File: src/rtl/mem_port_arbiter_pkg.sv
// Shared types and constants for the memory port arbiter.
package mem_pkg;

    // Access size encoding as produced by the decoder; 2'b11 is illegal.
    typedef enum logic [1:0] {
        BYTE = 2'b00,
        HALF = 2'b01,
        WORD = 2'b10
    } mem_size_t;

    // Arbiter sequencing states.
    typedef enum logic [1:0] {
        IDLE  = 2'b00,
        ISSUE = 2'b01,
        WAIT  = 2'b10,
        RESP  = 2'b11
    } arb_state_t;

    // Owner of the in-flight transaction.
    typedef enum logic {
        FETCH = 1'b0,
        DATA  = 1'b1
    } owner_t;

    localparam logic [3:0] MEM_BE_ALL = 4'b1111;

endpackage

File: src/rtl/mem_port_arbiter_if.sv
// Bundle of the fetch requester, data requester and memory port signals.
interface mem_port_arbiter_if #(
    parameter int ADDR_W = 32
);
    logic              if_req;
    logic [ADDR_W-1:0] if_addr;
    logic              if_done;
    logic [31:0]       if_rdata;
    logic              if_fault;

    logic              d_req;
    logic              d_we;
    logic [ADDR_W-1:0] d_addr;
    logic [31:0]       d_wdata;
    logic [1:0]        d_size;
    logic              d_unsigned;
    logic              d_done;
    logic [31:0]       d_rdata;
    logic              d_fault;

    logic              mem_req;
    logic              mem_we;
    logic [ADDR_W-1:0] mem_addr;
    logic [3:0]        mem_be;
    logic [31:0]       mem_wdata;
    logic              mem_gnt;
    logic              mem_rvalid;
    logic [31:0]       mem_rdata;

    // Arbiter side: serves the requesters and masters the memory port.
    modport master (
        input  if_req, if_addr,
        output if_done, if_rdata, if_fault,
        input  d_req, d_we, d_addr, d_wdata, d_size, d_unsigned,
        output d_done, d_rdata, d_fault,
        output mem_req, mem_we, mem_addr, mem_be, mem_wdata,
        input  mem_gnt, mem_rvalid, mem_rdata
    );

    // Environment side: requesters plus memory.
    modport slave (
        output if_req, if_addr,
        input  if_done, if_rdata, if_fault,
        output d_req, d_we, d_addr, d_wdata, d_size, d_unsigned,
        input  d_done, d_rdata, d_fault,
        input  mem_req, mem_we, mem_addr, mem_be, mem_wdata,
        output mem_gnt, mem_rvalid, mem_rdata
    );

endinterface

File: src/rtl/mem_port_arbiter_lsu_align.sv
// Byte-lane generation, store replication, load extraction and alignment check.
module lsu_align
    import mem_pkg::*;
(
    input  logic [1:0]  addr_lo,
    input  logic [1:0]  size,
    input  logic        is_unsigned,
    input  logic [31:0] st_data,
    input  logic [31:0] mem_rdata,
    output logic [3:0]  be,
    output logic [31:0] wdata,
    output logic [31:0] ld_data,
    output logic        fault
);

    logic [31:0] sh_s;

    // Decode lanes and extension for the current size and byte offset.
    always_comb begin
        sh_s = mem_rdata >> {addr_lo, 3'b000};
        case (size)
            BYTE: begin
                be      = 4'b0001 << addr_lo;
                wdata   = {4{st_data[7:0]}};
                ld_data = is_unsigned ? {24'h000000, sh_s[7:0]}
                                      : {{24{sh_s[7]}}, sh_s[7:0]};
                fault   = 1'b0;
            end
            HALF: begin
                be      = addr_lo[1] ? 4'b1100 : 4'b0011;
                wdata   = {2{st_data[15:0]}};
                ld_data = is_unsigned ? {16'h0000, sh_s[15:0]}
                                      : {{16{sh_s[15]}}, sh_s[15:0]};
                fault   = addr_lo[0];
            end
            WORD: begin
                be      = MEM_BE_ALL;
                wdata   = st_data;
                ld_data = mem_rdata;
                fault   = (addr_lo != 2'b00);
            end
            default: begin
                be      = 4'b0000;
                wdata   = st_data;
                ld_data = mem_rdata;
                fault   = 1'b1;
            end
        endcase
    end

endmodule

File: src/rtl/mem_port_arbiter.sv
// Shares one 32-bit memory port between instruction fetch and load/store.
module mem_port_arbiter
    import mem_pkg::*;
#(
    parameter int ADDR_W = 32,
    parameter bit RR_EN  = 1'b1
) (
    input  logic               clk,
    input  logic               rst,
    mem_port_arbiter_if.master bus
);

    arb_state_t        state_q, state_d;
    owner_t            owner_q, owner_d;
    owner_t            last_grant_q, last_grant_d;
    logic [1:0]        addr_lo_q, addr_lo_d;
    logic [1:0]        size_q, size_d;
    logic              uns_q, uns_d;
    logic              we_q, we_d;
    logic              mem_req_q, mem_req_d;
    logic              mem_we_q, mem_we_d;
    logic [ADDR_W-1:0] mem_addr_q, mem_addr_d;
    logic [3:0]        mem_be_q, mem_be_d;
    logic [31:0]       mem_wdata_q, mem_wdata_d;
    logic              if_done_q, if_done_d;
    logic              if_fault_q, if_fault_d;
    logic [31:0]       if_rdata_q, if_rdata_d;
    logic              d_done_q, d_done_d;
    logic              d_fault_q, d_fault_d;
    logic [31:0]       d_rdata_q, d_rdata_d;

    logic              grant_data_s, grant_fetch_s, resp_s;
    logic [ADDR_W-1:0] sel_addr_s;
    logic [1:0]        al_addr_s, al_size_s;
    logic              al_uns_s, al_fault_s;
    logic [3:0]        al_be_s;
    logic [31:0]       al_wdata_s, al_ld_s;

    // Arbitration and aligner input selection: live requester fields in IDLE, latched fields afterwards.
    always_comb begin
        grant_data_s  = bus.d_req & (~bus.if_req | ~RR_EN | (last_grant_q == FETCH));
        grant_fetch_s = bus.if_req & ~grant_data_s;
        sel_addr_s    = grant_data_s ? bus.d_addr : bus.if_addr;
        if (state_q == IDLE) begin
            al_addr_s = sel_addr_s[1:0];
            al_size_s = grant_data_s ? bus.d_size : WORD;
            al_uns_s  = grant_data_s ? bus.d_unsigned : 1'b0;
        end else begin
            al_addr_s = addr_lo_q;
            al_size_s = size_q;
            al_uns_s  = uns_q;
        end
        resp_s = ((state_q == ISSUE) & bus.mem_gnt & bus.mem_rvalid) |
                 ((state_q == WAIT) & bus.mem_rvalid);
    end

    lsu_align u_align (
        .addr_lo     (al_addr_s),
        .size        (al_size_s),
        .is_unsigned (al_uns_s),
        .st_data     (bus.d_wdata),
        .mem_rdata   (bus.mem_rdata),
        .be          (al_be_s),
        .wdata       (al_wdata_s),
        .ld_data     (al_ld_s),
        .fault       (al_fault_s)
    );

    // Next-state and registered-output computation for the transaction sequencer.
    always_comb begin
        state_d      = state_q;
        owner_d      = owner_q;
        last_grant_d = last_grant_q;
        addr_lo_d    = addr_lo_q;
        size_d       = size_q;
        uns_d        = uns_q;
        we_d         = we_q;
        mem_req_d    = mem_req_q;
        mem_we_d     = mem_we_q;
        mem_addr_d   = mem_addr_q;
        mem_be_d     = mem_be_q;
        mem_wdata_d  = mem_wdata_q;
        if_rdata_d   = if_rdata_q;
        d_rdata_d    = d_rdata_q;
        if_done_d    = 1'b0;
        if_fault_d   = 1'b0;
        d_done_d     = 1'b0;
        d_fault_d    = 1'b0;
        case (state_q)
            IDLE: begin
                if (grant_data_s | grant_fetch_s) begin
                    owner_d      = grant_data_s ? DATA : FETCH;
                    last_grant_d = grant_data_s ? DATA : FETCH;
                    addr_lo_d    = al_addr_s;
                    size_d       = al_size_s;
                    uns_d        = al_uns_s;
                    we_d         = grant_data_s & bus.d_we;
                    mem_we_d     = grant_data_s & bus.d_we;
                    mem_addr_d   = {sel_addr_s[ADDR_W-1:2], 2'b00};
                    mem_be_d     = al_be_s;
                    mem_wdata_d  = al_wdata_s;
                    if (al_fault_s) begin
                        state_d = RESP;
                        if (grant_data_s) begin
                            d_done_d  = 1'b1;
                            d_fault_d = 1'b1;
                            d_rdata_d = 32'h0000_0000;
                        end else begin
                            if_done_d  = 1'b1;
                            if_fault_d = 1'b1;
                            if_rdata_d = 32'h0000_0000;
                        end
                    end else begin
                        state_d   = ISSUE;
                        mem_req_d = 1'b1;
                    end
                end else begin
                    state_d = IDLE;
                end
            end
            ISSUE: begin
                if (bus.mem_gnt) begin
                    mem_req_d = 1'b0;
                    state_d   = WAIT;
                end else begin
                    mem_req_d = 1'b1;
                end
            end
            WAIT: begin
                mem_req_d = 1'b0;
            end
            RESP: begin
                state_d = IDLE;
            end
            default: begin
                state_d   = IDLE;
                mem_req_d = 1'b0;
            end
        endcase
        if (resp_s) begin
            state_d = RESP;
            if (owner_q == DATA) begin
                d_done_d = 1'b1;
                if (!we_q) begin
                    d_rdata_d = al_ld_s;
                end else begin
                    d_rdata_d = d_rdata_q;
                end
            end else begin
                if_done_d  = 1'b1;
                if_rdata_d = al_ld_s;
            end
        end else begin
            state_d = state_d;
        end
    end

    // State and output registers; reset aborts any transaction in flight.
    always_ff @(posedge clk or posedge rst) begin
        if (rst) begin
            state_q      <= IDLE;
            owner_q      <= FETCH;
            last_grant_q <= FETCH;
            addr_lo_q    <= 2'b00;
            size_q       <= 2'b00;
            uns_q        <= 1'b0;
            we_q         <= 1'b0;
            mem_req_q    <= 1'b0;
            mem_we_q     <= 1'b0;
            mem_addr_q   <= {ADDR_W{1'b0}};
            mem_be_q     <= 4'b0000;
            mem_wdata_q  <= 32'h0000_0000;
            if_done_q    <= 1'b0;
            if_fault_q   <= 1'b0;
            if_rdata_q   <= 32'h0000_0000;
            d_done_q     <= 1'b0;
            d_fault_q    <= 1'b0;
            d_rdata_q    <= 32'h0000_0000;
        end else begin
            state_q      <= state_d;
            owner_q      <= owner_d;
            last_grant_q <= last_grant_d;
            addr_lo_q    <= addr_lo_d;
            size_q       <= size_d;
            uns_q        <= uns_d;
            we_q         <= we_d;
            mem_req_q    <= mem_req_d;
            mem_we_q     <= mem_we_d;
            mem_addr_q   <= mem_addr_d;
            mem_be_q     <= mem_be_d;
            mem_wdata_q  <= mem_wdata_d;
            if_done_q    <= if_done_d;
            if_fault_q   <= if_fault_d;
            if_rdata_q   <= if_rdata_d;
            d_done_q     <= d_done_d;
            d_fault_q    <= d_fault_d;
            d_rdata_q    <= d_rdata_d;
        end
    end

    assign bus.mem_req   = mem_req_q;
    assign bus.mem_we    = mem_we_q;
    assign bus.mem_addr  = mem_addr_q;
    assign bus.mem_be    = mem_be_q;
    assign bus.mem_wdata = mem_wdata_q;
    assign bus.if_done   = if_done_q;
    assign bus.if_fault  = if_fault_q;
    assign bus.if_rdata  = if_rdata_q;
    assign bus.d_done    = d_done_q;
    assign bus.d_fault   = d_fault_q;
    assign bus.d_rdata   = d_rdata_q;

endmodule

File: src/flat_wrapper.sv
// flat-port wrapper written by rule: the top's interface ports become plain ports
module mem_port_arbiter_flat import mem_pkg::*;
#(
    parameter int ADDR_W = 32,
    parameter bit RR_EN  = 1'b1
)
  (clk, rst, bus_if_req, bus_if_addr, bus_if_done, bus_if_rdata, bus_if_fault, bus_d_req, bus_d_we, bus_d_addr, bus_d_wdata, bus_d_size, bus_d_unsigned, bus_d_done, bus_d_rdata, bus_d_fault, bus_mem_req, bus_mem_we, bus_mem_addr, bus_mem_be, bus_mem_wdata, bus_mem_gnt, bus_mem_rvalid, bus_mem_rdata);
  mem_port_arbiter_if #(.ADDR_W(ADDR_W)) bus_i ();
  input  logic clk;
  input  logic rst;
  input wire logic [$bits(bus_i.if_req)-1:0] bus_if_req;
  input wire logic [$bits(bus_i.if_addr)-1:0] bus_if_addr;
  output wire logic [$bits(bus_i.if_done)-1:0] bus_if_done;
  output wire logic [$bits(bus_i.if_rdata)-1:0] bus_if_rdata;
  output wire logic [$bits(bus_i.if_fault)-1:0] bus_if_fault;
  input wire logic [$bits(bus_i.d_req)-1:0] bus_d_req;
  input wire logic [$bits(bus_i.d_we)-1:0] bus_d_we;
  input wire logic [$bits(bus_i.d_addr)-1:0] bus_d_addr;
  input wire logic [$bits(bus_i.d_wdata)-1:0] bus_d_wdata;
  input wire logic [$bits(bus_i.d_size)-1:0] bus_d_size;
  input wire logic [$bits(bus_i.d_unsigned)-1:0] bus_d_unsigned;
  output wire logic [$bits(bus_i.d_done)-1:0] bus_d_done;
  output wire logic [$bits(bus_i.d_rdata)-1:0] bus_d_rdata;
  output wire logic [$bits(bus_i.d_fault)-1:0] bus_d_fault;
  output wire logic [$bits(bus_i.mem_req)-1:0] bus_mem_req;
  output wire logic [$bits(bus_i.mem_we)-1:0] bus_mem_we;
  output wire logic [$bits(bus_i.mem_addr)-1:0] bus_mem_addr;
  output wire logic [$bits(bus_i.mem_be)-1:0] bus_mem_be;
  output wire logic [$bits(bus_i.mem_wdata)-1:0] bus_mem_wdata;
  input wire logic [$bits(bus_i.mem_gnt)-1:0] bus_mem_gnt;
  input wire logic [$bits(bus_i.mem_rvalid)-1:0] bus_mem_rvalid;
  input wire logic [$bits(bus_i.mem_rdata)-1:0] bus_mem_rdata;
  assign bus_i.if_req = bus_if_req;
  assign bus_i.if_addr = bus_if_addr;
  assign bus_if_done = bus_i.if_done;
  assign bus_if_rdata = bus_i.if_rdata;
  assign bus_if_fault = bus_i.if_fault;
  assign bus_i.d_req = bus_d_req;
  assign bus_i.d_we = bus_d_we;
  assign bus_i.d_addr = bus_d_addr;
  assign bus_i.d_wdata = bus_d_wdata;
  assign bus_i.d_size = bus_d_size;
  assign bus_i.d_unsigned = bus_d_unsigned;
  assign bus_d_done = bus_i.d_done;
  assign bus_d_rdata = bus_i.d_rdata;
  assign bus_d_fault = bus_i.d_fault;
  assign bus_mem_req = bus_i.mem_req;
  assign bus_mem_we = bus_i.mem_we;
  assign bus_mem_addr = bus_i.mem_addr;
  assign bus_mem_be = bus_i.mem_be;
  assign bus_mem_wdata = bus_i.mem_wdata;
  assign bus_i.mem_gnt = bus_mem_gnt;
  assign bus_i.mem_rvalid = bus_mem_rvalid;
  assign bus_i.mem_rdata = bus_mem_rdata;
  mem_port_arbiter #(.ADDR_W(ADDR_W), .RR_EN(RR_EN)) u_core (.clk(clk), .rst(rst), .bus(bus_i));
endmodule
File: config.mk
export PLATFORM = ihp-sg13g2
export DESIGN_NAME = mem_port_arbiter_flat
export DESIGN_NICKNAME = d
export VERILOG_FILES = /design/src/rtl/mem_port_arbiter_pkg.sv /design/src/rtl/mem_port_arbiter_if.sv /design/src/rtl/mem_port_arbiter_lsu_align.sv /design/src/rtl/mem_port_arbiter.sv /design/src/flat_wrapper.sv
export SDC_FILE = /design/constraint.sdc
export NUM_CORES = 1
export LEC_CHECK = 0
export BUFFER_PORTS_ARGS = -buffer_cell sg13g2_buf_2
export CORE_ASPECT_RATIO = 1.1
export CORE_MARGIN = 24
export CORE_UTILIZATION = 50
export DETAILED_ROUTE_END_ITERATION = 8
export PLACE_DENSITY = 0.88
export SLEW_MARGIN = 20
export SYNTH_ARGS = -nofsm -noshare
export SYNTH_HDL_FRONTEND = slang
export SYNTH_HIERARCHICAL = 1
export SYNTH_SLANG_ARGS = --single-unit
File: constraint.sdc
create_clock -name clk -period 3.23 [get_ports clk]
set_input_delay 0 -clock clk [delete_from_list [all_inputs] [get_ports clk]]
set_output_delay 0 -clock clk [all_outputs]
set_load 0.03 [all_outputs]
==> results of run 1 <==
## worst max-delay path by stage
stage / start / endpoint / slack (ns) / cells past startpoint
CTS: u_core/last_grant_q$_DFFE_PP0P_ / u_core/bus.mem_wdata[29]$_DFFE_PP0P_ / 0.84 / 13
finish: u_core/last_grant_q$_DFFE_PP0P_ / u_core/bus.mem_wdata[30]$_DFFE_PP0P_ / 0.69 / 13
detailed placement: u_core/last_grant_q$_DFFE_PP0P_ / u_core/bus.d_rdata[23]$_DFFE_PP0P_ / 1.11 / 12
global route: u_core/last_grant_q$_DFFE_PP0P_ / u_core/bus.mem_wdata[30]$_DFFE_PP0P_ / 0.56 / 13
floorplan: rst / u_core/addr_lo_q[0]$_DFFE_PP0P_ / 0.57 / 1
global placement: u_core/state_q[0]$_DFFE_PP0P_ / u_core/bus.d_rdata[8]$_DFFE_PP0P_ / 1.20 / 11
## logic make-up after synthesis
logic type	count (synthesis)	share of synthesized area (%)
muxes	145	18.9
buffers and inverters	80	8.73
AOI/OAI and AO/OA	152	10.7
other	1	0.0517
and+or+nand+nor	207	11.5
DFF	144	50.2
## sequential cells by signal (all words and copies together) (netlist names), 2 cells and up
register / flops
u_core/bus.mem_be: 4
u_core/bus.if_rdata: 32
u_core/bus.mem_wdata: 32
u_core/addr_lo_q: 2
u_core/size_q: 2
u_core/bus.d_rdata: 32
u_core/state_q: 2
u_core/bus.mem_addr: 30
## layer usage
layer   global-route usage (%)  vias up  wire (um)
Metal4                    1.87        4       4320
Metal2                    32.8     3777      23000
Metal5                       0        -          2
Metal1                       -     3626          -
Metal3                    15.5      516      15900
## cell type report
type / instances / area (sq um) / share of cell area [%]
timing repair buffer: 514 / 5530 / 27.6
multi-input combinational: 504 / 5760 / 28.8
inverter: 11 / 59.9 / 0.299
tie: 2 / 14.5 / 0.0725
clock buffer: 49 / 1500 / 7.52
clock inverter: 16 / 87.1 / 0.435
sequential: 144 / 7050 / 35.3
## Yosys cell counts (2+ instances only)
master | count | share of area, %
a21o_1 | 16 | 1.4
a21oi_1 | 24 | 1.5
a221oi_1 | 9 | 0.93
a22oi_1 | 8 | 0.62
and2_1 | 5 | 0.32
buf_1 | 25 | 1.3
buf_16 | 4 | 1.3
buf_2 | 4 | 0.26
buf_4 | 9 | 0.93
buf_8 | 27 | 4.5
dfrbpq_1 | 144 | 50
inv_1 | 11 | 0.43
mux2_1 | 144 | 19
nand2_1 | 147 | 7.6
nand2b_1 | 4 | 0.26
nand3_1 | 3 | 0.19
nand3b_1 | 2 | 0.18
nand4_1 | 2 | 0.15
nor2_1 | 17 | 0.88
nor2_2 | 2 | 0.15
nor2b_1 | 20 | 1.3
o21ai_1 | 95 | 6.1
## power breakdown
group	switching (mW)	total, mW	internal (mW)
clock network	0.669	2.15	1.48
registers	0.307	3.83	3.52
logic	2.12	3.69	1.57
## worst max-delay path, delay by kind of cell, from the launching register on
family | cells | cell delay, ns
AOI/OAI and AO/OA | 3 | 0.39
and+or+nand+nor | 4 | 0.43
muxes | 1 | 0.11
DFF | 1 | 0.22
buffers and inverters | 5 | 1.26
## cell usage in the layout (no fill, tap or decap), types with 9 or more instances in the layout
master,netlist,layout
a21o_1,16,16
a221oi_1,9,9
dfrbpq_1,144,144
dlygate4sd3_1,0,143
buf_16,4,16
mux2_1,144,144
nor2b_1,20,20
buf_2,4,275
nor2_1,17,17
a21oi_1,24,24
o21ai_1,95,95
buf_1,25,96
buf_8,27,33
nand2_1,147,147
inv_1,11,27
==> summary.md, run 1 <==
| Metric | Value |
|---|---|
| Status | complete, but fails checks |
| Failing checks | fanout limit |
| Seq cells post-synth | 144 |
| Setup Viol. Count Final | 0 |
| Placer Congestion | 0.570 |
| Antenna fix cells | 0 |
| Area delta synth->final | 42.4% |
| Min setup slack post-route | 0.692 ns |
| Fmax | 394 MHz |
| Hold Path End | u_core/bus.mem_req$_DFFE_PP0P_ |
| Worst-margin pin slew | 0.517 ns |
| Crit Path Max Fanout | 8 |
| Initial antenna violation count | 0 |
| I/O Buffers | 273 |
| Pre-antenna DRT Iters | 5 |
| Synth Instances | 729 |
| Fill count | 1086 |
| TAP cells | 0 |
| Crit-path slowest cell | dlygate4sd3_1 |
| Setup TNS | 0 ns |
| Post-route cell area | 20000 sq um |
| Worst path required time | 3.48 ns |
| Cell variety after synth | 29 |
| Fin. Hold Viols | 0 |
| Total power | 9.67 mW |
| Total grt overflow | 0 |
| Placed Instances | 1032 |
| Post-CTS resize count | 0 |
| Die Wd | 208 um |
| Num rows | 45 |
| Ys flop type | dfrbpq_1 |
| Synth Cell Area | 14100 sq um |
| Placed cell areas | 16100 sq um |
| Clock skew | 0.00901 ns |
| Final Non-Filler Cells | 1240 |
| Hold Path Depth | 5 |
| Worst path max stage delay | 0.41 ns |
| Worst Setup End Kind | flip-flop |
| Die area | 46500 sq um |
| Syn Area/Cell | 19.3 sq um |
| Worst R2R Start | u_core/last_grant_q$_DFFE_PP0P_ |
| PD cells | 483 nW/um^2 |
| Crit path top cell by count | buf_1 |
| Starting density of the core | 51.8% |
| IO Pins | 276 |
| Share of cells above drive strength 1 | 26.5% |
| TritonCTS clock tree | done |
| First-pass GRT wire length | 62000 um |
| Pins over their fanout limit | 1 |
| Largest net degree at the start of global routing | 17 |
| Gr usage total | 12.1% |
| Total clock sinks | 144 |
| H-tree Lvls | 5 |
| Sequential share of the synthesized area | 50.2% |
| Num CTS Buffers | 49 |
| DP Wirelength | 28700 um |
| Final Util | 73.8% |
| Reg-to-Reg End | u_core/bus.mem_wdata[30]$_DFFE_PP0P_ |
| Ys Warns | 5 |
| Critical-path cell list | nand2_2, and2_1, buf_1, nand3_1, o21ai_1, buf_1, buf_1, buf_1, nor2b_1, a21oi_1, o21ai_1, dlygate4sd3_1, mux2_1 |
| Tcrit/Tclk final | 78.6% |
| Clock period minus worst slack | 2.54 ns |
| Detailed Route WL | 43300 um |
| DP Worst Slack | 1.11 ns |
| Max clock buf depth | 3 |
| Reg2reg setup slack | 0.69 ns |
| Hold Startpoint | bus_if_req |
| Vias per std cell | 6.39 |
| Clock Pin Slew Worst Setup and Hold Paths | 0.03 ns |
| WL per Instance | 34.9 um |
| Max_cap viols | 0 |
| Tightest Hold Check Type | input pin to flip-flop |
| Max IR drop VDD | 0.00530 V |
| Drt drc | 0 |
| Vias in the first global route | 7709 |
| Worst setup path class | flip-flop to flip-flop |
| Post-CTS Setup Inserts | 0 |
| Final hold slack | 0.0289 ns |
| Startpoint Class | flip-flop |
| Critical path arrival | 2.79 ns |
| RSZ-0062 raised after global routing | no |
| Slew Limit Fails | 0 |
| Initial DRC Count | 784 |
| Antenna Nets Post-Route | 0 |
| Root Driver | buf_8 |
| Via Count | 7923 |
| Clock Latency Late Sink | 0.37 ns |
| CTS Hold Bufs | 143 |
| Layout Nets | 1364 |
| Die Span Y | 224 um |
| Core box area | 27100 sq um |
| FF-to-FF path depth | 13 |
| Slew HR | 79.4% |
| Pleak | 649 nW |
Power figures use the tool's default switching activity.
==> inputs of run 2 (changes only) <==
CORE_UTILIZATION = 47   (was 50)
PLACE_DENSITY = 0.87   (was 0.88)
clock period = 2.18 ns   (was 3.23 ns; I/O delays follow)
==> run 2 against run 1 <==
  * The flow still finishes with violations (fanout limit)
  * Global-route usage decreased by 0.43 points
  * First-iteration DRC count decreased by 27%
  * Critical path depth decreased by 1
  * Core utilization decreased by 4.5 points
  * Critical path type unchanged
  * Critical endpoint is now u_core/bus.if_rdata[4]$_DFF_PP0_
  * Largest cell class unchanged
  * Largest power group unchanged
  * Highest routed layer unchanged
==> summary.md, run 2 (synthesized netlist as in run 1, its figures left out) <==
| Metric | Value |
|---|---|
| Failing checks | fanout limit (unchanged) |
| Stages on worst setup path | 12 (was 13) |
| Delay-heaviest family, CP | buffers and inverters (unchanged) |
| Tightest Hold Check Type | input pin to flip-flop (unchanged) |
| Worst Setup End Kind | flip-flop (unchanged) |
| Pins over their fanout limit | 1 (unchanged) |
| Initial antenna violation count | 0 (unchanged) |
| Num rows | 47 (was 45) |
| Total clock sinks | 144 (unchanged) |
| Worst-margin pin slew | 0.371 ns (was 0.517 ns) |
| Layout Nets | 1390 (was 1364) |
| Clock Latency Late Sink | 0.37 ns (about the same) |
| Core box area | 29200 sq um (was 27100 sq um) |
| Clock skew | 0.0102 ns (was 0.00901 ns) |
| Most frequent cells in the layout | buf_2, nand2_1, dlygate4sd3_1 (was buf_2, nand2_1, mux2_1, dfrbpq_1, dlygate4sd3_1) |
| Share of cells above drive strength 1 | 27.0% (was 26.5%) |
| Slew Limit Fails | 0 (unchanged) |
| Via Count | 7893 (was 7923) |
| Tcrit/Tclk final | 96.1% (was 78.6%) |
| Startpoint Class | flip-flop (unchanged) |
| DRT Metal2 WL | 23000 um (about the same) |
| FF-to-FF path depth | 12 (was 13) |
| DP Wirelength | 29600 um (was 28700 um) |
| CP Buf/Inv Count | 3 (was 5) |
| WL per Instance | 34.3 um (was 34.9 um) |
| I/O Buffers | 273 (unchanged) |
| Clock Pin Slew Worst Setup and Hold Paths | 0.03 ns (about the same) |
| IO Pins | 276 (unchanged) |
| Max IR drop VDD | 0.0212 V (was 0.00530 V) |
| Worst setup path class | flip-flop to flip-flop (unchanged) |
| Die area | 48800 sq um (was 46500 sq um) |
| Max_cap viols | 0 (unchanged) |
| Slew HR | 85.2% (was 79.4%) |
| Num CTS Buffers | 49 (unchanged) |
| DP Worst Slack | 0.172 ns (was 1.11 ns) |
| Antenna Nets Post-Route | 0 (unchanged) |
| Total grt overflow | 0 (unchanged) |
| Worst path max stage delay | 0.41 ns (about the same) |
| Commonest non-fill, non-tap cell in the layout | buf_2 (unchanged) |
| Area delta synth->final | 44.2% (was 42.4%) |
| Die Span Y | 229 um (was 224 um) |
| H-tree Lvls | 5 (unchanged) |
| Clock period minus worst slack | 2.09 ns (was 2.54 ns) |
| TAP cells | 0 (unchanged) |
| Detailed Route WL | 43400 um (was 43300 um) |
| Worst path required time | 2.42 ns (was 3.48 ns) |
| Fin. Hold Viols | 0 (unchanged) |
| Gr usage total | 11.6% (was 12.1%) |
| Critical-path cell list | nand2_2, and2_1, mux2_1, mux2_2, buf_4, buf_2, mux2_1, a22oi_1, o21ai_1, dlygate4sd3_1, nand2_1, o21ai_1 (was nand2_2, and2_1, buf_1, nand3_1, o21ai_1, buf_1, buf_1, buf_1, nor2b_1, a21oi_1, o21ai_1, dlygate4sd3_1, mux2_1) |
| Largest net degree at the start of global routing | 17 (unchanged) |
| Final hold slack | 0.00680 ns (was 0.0289 ns) |
| Vias per std cell | 6.23 (was 6.39) |
| PD cells | 710 nW/um^2 (was 483 nW/um^2) |
| Metal4 wire len | 3640 um (was 4320 um) |
| Starting density of the core | 48.0% (was 51.8%) |
| Fmax | 477 MHz (was 394 MHz) |
| Hold Path Depth | 4 (was 5) |
| Initial DRC Count | 575 (was 784) |
| First-pass GRT wire length | 62400 um (was 62000 um) |
| Pleak | 769 nW (was 649 nW) |
| Critical path arrival | 2.33 ns (was 2.79 ns) |
| TritonCTS clock tree | done (unchanged) |
| Drt drc | 0 (unchanged) |
| Root Driver | buf_8 (unchanged) |
| Setup Viol. Count Final | 0 (unchanged) |
| Routed length on Metal3 | 16800 um (was 15900 um) |
| Antenna fix cells | 0 (unchanged) |
| Vias in the first global route | 7712 (was 7709) |
| Min setup slack post-route | 0.0857 ns (was 0.692 ns) |
| Total power | 14.4 mW (was 9.67 mW) |
| Crit-path slowest cell | dlygate4sd3_1 (unchanged) |
| Pre-antenna DRT Iters | 5 (unchanged) |
| Die Wd | 213 um (was 208 um) |
| Final Util | 69.3% (was 73.8%) |
| Status | complete, but fails checks (unchanged) |
| Placer Congestion | 0.589 (was 0.570) |
| Setup TNS | 0 ns (unchanged) |
| Max clock buf depth | 3 (unchanged) |
| Crit Path Max Fanout | 8 (unchanged) |
run 2: changes by cell type in the layout (fill, tap and decap cells not counted), sizes merged:
cell / before / now
buf: 420 / 444
dlygate4sd3: 143 / 145
run 2: path summary, 6_finish.rpt:
path | start | endpoint | slack, ns
worst min register to register | u_core/bus.d_rdata[26]$_DFFE_PP0P_ | u_core/bus.d_rdata[26]$_DFFE_PP0P_ | 0.29
max in group asynchronous | rst | u_core/bus.mem_addr[14]$_DFFE_PP0P_ | 1.50
worst max register to register | u_core/last_grant_q$_DFFE_PP0P_ | u_core/bus.if_rdata[4]$_DFF_PP0_ | 0.09
worst max-delay path | u_core/last_grant_q$_DFFE_PP0P_ | u_core/bus.if_rdata[4]$_DFF_PP0_ | 0.09
min in group asynchronous | rst | u_core/bus.mem_wdata[15]$_DFFE_PP0P_ | 0.10
worst min-delay path | bus_d_req | u_core/bus.d_fault$_DFF_PP0_ | 0.007
run 2: per-layer routing:
layer	track usage [%]	part of all wire, %	up-vias
Metal2	31.2	53	3791
Metal4	1.83	8.4	8
Metal3	15.5	39	413
Metal1	-	-	3681
Metal5	0	0.055	-
run 2: per-stage QoR:
stage / area, sq um / cells
2_1_floorplan: 14100 / 730
3_3_place_gp: 16200 / 1046
3_5_place_dp: 16200 / 1046
4_1_cts: 20200 / 1256
5_1_grt: 20300 / 1266
6_report: 20300 / 1266
run 2: layout make-up:
type / count / area [sq um]
Clock buffer: 49 / 1500
Clock inverter: 16 / 87.1
Fill cell: 1264 / 8980
Inverter: 11 / 61.7
Multi-Input combinational cell: 504 / 5770
Sequential cell: 144 / 7050
Tie cell: 2 / 14.5
Timing Repair Buffer: 540 / 5780
run 2: where the power goes:
part	switching (mW)	internal, mW	total, mW
Sequential	0.439	5.22	5.66
Combinational	3.14	2.42	5.56
Clock	0.973	2.20	3.17
Total	4.55	9.83	14.4
run 2: tightest hold or removal path: stages:
cell and delay [ns]:
buf_2 0.07, nand4_1 0.05, buf_2 0.16, inv_1 0.05
run 2: timing repair:
item | 4_1_cts | 5_1_grt
setup buffers | 0 | 10
setup endpoints to repair | 0 | 12
gates resized for setup | 0 | 10
hold buffers | 145 | 0
endpoints found under the hold margin | 137 | 0
==> inputs of run 3 (changes only) <==
SETUP_SLACK_MARGIN = 0.15   (was not set)
==> run 3 against run 2 <==
  * The flow still finishes with violations (fanout limit)
  * Die area unchanged
  * Maximum frequency increased by 8.1%
  * Cell area about the same
  * Core utilization decreased by 0.062 points
  * Power increased by 0.20%
  * Non-clock buffer count decreased by 5
  * Critical endpoint is now u_core/bus.mem_addr[12]$_DFFE_PP0P_
  * Largest power group unchanged
==> summary.md, run 3 (synthesized netlist as in run 1, its figures left out) <==
| Metric | Value |
|---|---|
| Via Count | 7867 (was 7893) |
| Fmax | 516 MHz (was 477 MHz) |
| I/O Buffers | 273 (unchanged) |
| Largest net degree at the start of global routing | 17 (unchanged) |
| Clock Latency Late Sink | 0.37 ns (about the same) |
| Worst-margin pin slew | 0.354 ns (was 0.371 ns) |
| Drt drc | 0 (unchanged) |
| Critical-path cell list | nand2_2, and2_1, buf_1, buf_1, buf_1, mux2_1, dlygate4sd3_1, mux2_1 (was nand2_2, and2_1, mux2_1, mux2_2, buf_4, buf_2, mux2_1, a22oi_1, o21ai_1, dlygate4sd3_1, nand2_1, o21ai_1) |
| Root Driver | buf_8 (unchanged) |
| PD cells | 712 nW/um^2 (was 710 nW/um^2) |
| Startpoint Class | flip-flop (unchanged) |
| Share of cells above drive strength 1 | 27.8% (was 27.0%) |
| Final hold slack | 0.0221 ns (was 0.00680 ns) |
| First-pass GRT wire length | 62200 um (was 62400 um) |
| Num rows | 47 (unchanged) |
| Tightest Hold Check Type | input pin to flip-flop (unchanged) |
| Delay-heaviest family, CP | buffers and inverters (unchanged) |
| Max_cap viols | 0 (unchanged) |
| CP Buf/Inv Count | 4 (was 3) |
| Slew HR | 85.9% (was 85.2%) |
| Crit-path slowest cell | dlygate4sd3_1 (unchanged) |
| Die Wd | 213 um (unchanged) |
| Setup Viol. Count Final | 0 (unchanged) |
| Pins over their fanout limit | 1 (unchanged) |
| Placer Congestion | 0.589 (unchanged) |
| Starting density of the core | 48.0% (unchanged) |
| Antenna Nets Post-Route | 0 (unchanged) |
| Commonest non-fill, non-tap cell in the layout | buf_2 (unchanged) |
| Clock period minus worst slack | 1.94 ns (was 2.09 ns) |
| TAP cells | 0 (unchanged) |
| Worst setup path class | flip-flop to flip-flop (unchanged) |
| Total clock sinks | 144 (unchanged) |
| Worst Setup End Kind | flip-flop (unchanged) |
| Layout Nets | 1385 (was 1390) |
| Max clock buf depth | 3 (unchanged) |
| Gr usage total | 11.6% (about the same) |
| Status | complete, but fails checks (unchanged) |
| Worst path max stage delay | 0.41 ns (about the same) |
| Vias per std cell | 6.24 (was 6.23) |
| Die Span Y | 229 um (unchanged) |
| Worst path required time | 2.43 ns (was 2.42 ns) |
| Total grt overflow | 0 (unchanged) |
| WL per Instance | 34.6 um (was 34.3 um) |
| Fin. Hold Viols | 0 (unchanged) |
| DP Wirelength | 29600 um (unchanged) |
| Critical path arrival | 2.19 ns (was 2.33 ns) |
| Vias in the first global route | 7691 (was 7712) |
| Core box area | 29200 sq um (unchanged) |
| Clock Pin Slew Worst Setup and Hold Paths | 0.03 ns (about the same) |
| IO Pins | 276 (unchanged) |
| RSZ-0062 raised after global routing | yes |
| Most frequent cells in the layout | buf_2, nand2_1, dfrbpq_1 (was buf_2, nand2_1, dlygate4sd3_1) |
| Initial antenna violation count | 0 (unchanged) |
| Tcrit/Tclk final | 88.8% (was 96.1%) |
| Crit path top cell by count | buf_1 |
| Reg2reg setup slack | 0.24 ns (was 0.09 ns) |
| TritonCTS clock tree | done (unchanged) |
| Die area | 48800 sq um (unchanged) |
| Slew Limit Fails | 0 (unchanged) |
| Pleak | 771 nW (was 769 nW) |
| Setup TNS | 0 ns (unchanged) |
| Initial DRC Count | 675 (was 575) |
| H-tree Lvls | 5 (unchanged) |
| Pre-antenna DRT Iters | 5 (unchanged) |
| Max IR drop VDD | 0.0170 V (was 0.0212 V) |
| Num CTS Buffers | 49 (unchanged) |
| Area delta synth->final | 44.1% (was 44.2%) |
| Clock skew | 0.0110 ns (was 0.0102 ns) |
| Detailed Route WL | 43600 um (was 43400 um) |
| Crit Path Max Fanout | 8 (unchanged) |
| Failing checks | fanout limit (unchanged) |
| Antenna fix cells | 0 (unchanged) |
run 3: per-stage QoR:
step / util (%) / power [mW] / cell area [sq um] / cells / setup WS [ns]
after floorplan: - / 9.36 / 14100 / 730 / 0.212
after global placement: 55.4 / 10.6 / 16200 / 1046 / 0.254
after detailed placement: 55.4 / 10.7 / 16200 / 1046 / 0.172
after CTS: 68.7 / 14.2 / 20100 / 1252 / 0.162
after global routing: 69.2 / 15.0 / 20200 / 1261 / 0.124
final: 69.2 / 14.4 / 20200 / 1261 / 0.243
run 3: final cells by class:
cell class,instances,area [sq um]
Fill cell,1259,9000
Clock buffer,49,1500
Clock inverter,16,87.1
Tie cell,2,14.5
Timing Repair Buffer,535,5750
Inverter,11,61.7
Sequential cell,144,7050
Multi-Input combinational cell,504,5770
run 3: path summary, 6_finish.rpt:
kind	startpoint	end	cells after the start
max	u_core/last_grant_q$_DFFE_PP0P_	u_core/bus.mem_addr[12]$_DFFE_PP0P_	8
min	bus_d_req	u_core/state_q[1]$_DFFE_PP0P_	5
max reg2reg	u_core/last_grant_q$_DFFE_PP0P_	u_core/bus.mem_addr[12]$_DFFE_PP0P_	8
min reg2reg	u_core/bus.d_rdata[26]$_DFFE_PP0P_	u_core/bus.d_rdata[26]$_DFFE_PP0P_	2
max in group asynchronous	rst	u_core/bus.mem_addr[14]$_DFFE_PP0P_	5
min in group asynchronous	rst	u_core/bus.mem_wdata[15]$_DFFE_PP0P_	3
run 3: timing repair:
action                                 4_1_cts  5_1_grt
setup endpoints to repair                    1       69
endpoints found under the hold margin      137        1
setup buffers                                0        8
hold buffers                               141        1
pin swaps                                    0        1
gates resized for setup                      1       19
run 3: worst reg2reg max path, delay by kind of cell, from the launching register on:
kind | cells | stage delay (ns)
buffers and inverters | 4 | 1.07
DFF | 1 | 0.22
muxes | 2 | 0.34
and+or+nand+nor | 2 | 0.20
run 3: per-layer routing:
layer / vias up / wire length (um) / global-route usage [%]
Metal5: - / 21 / 0
Metal2: 3755 / 23200 / 31.1
Metal1: 3670 / - / -
Metal4: 10 / 3640 / 1.85
Metal3: 432 / 16800 / 15.5
run 3: where the power goes:
group          total (mW)  switching [mW]  internal (mW)
clock                3.17           0.972           2.20
sequential           5.66           0.443           5.22
combinational        5.58            3.16           2.42
total                14.4            4.58           9.83
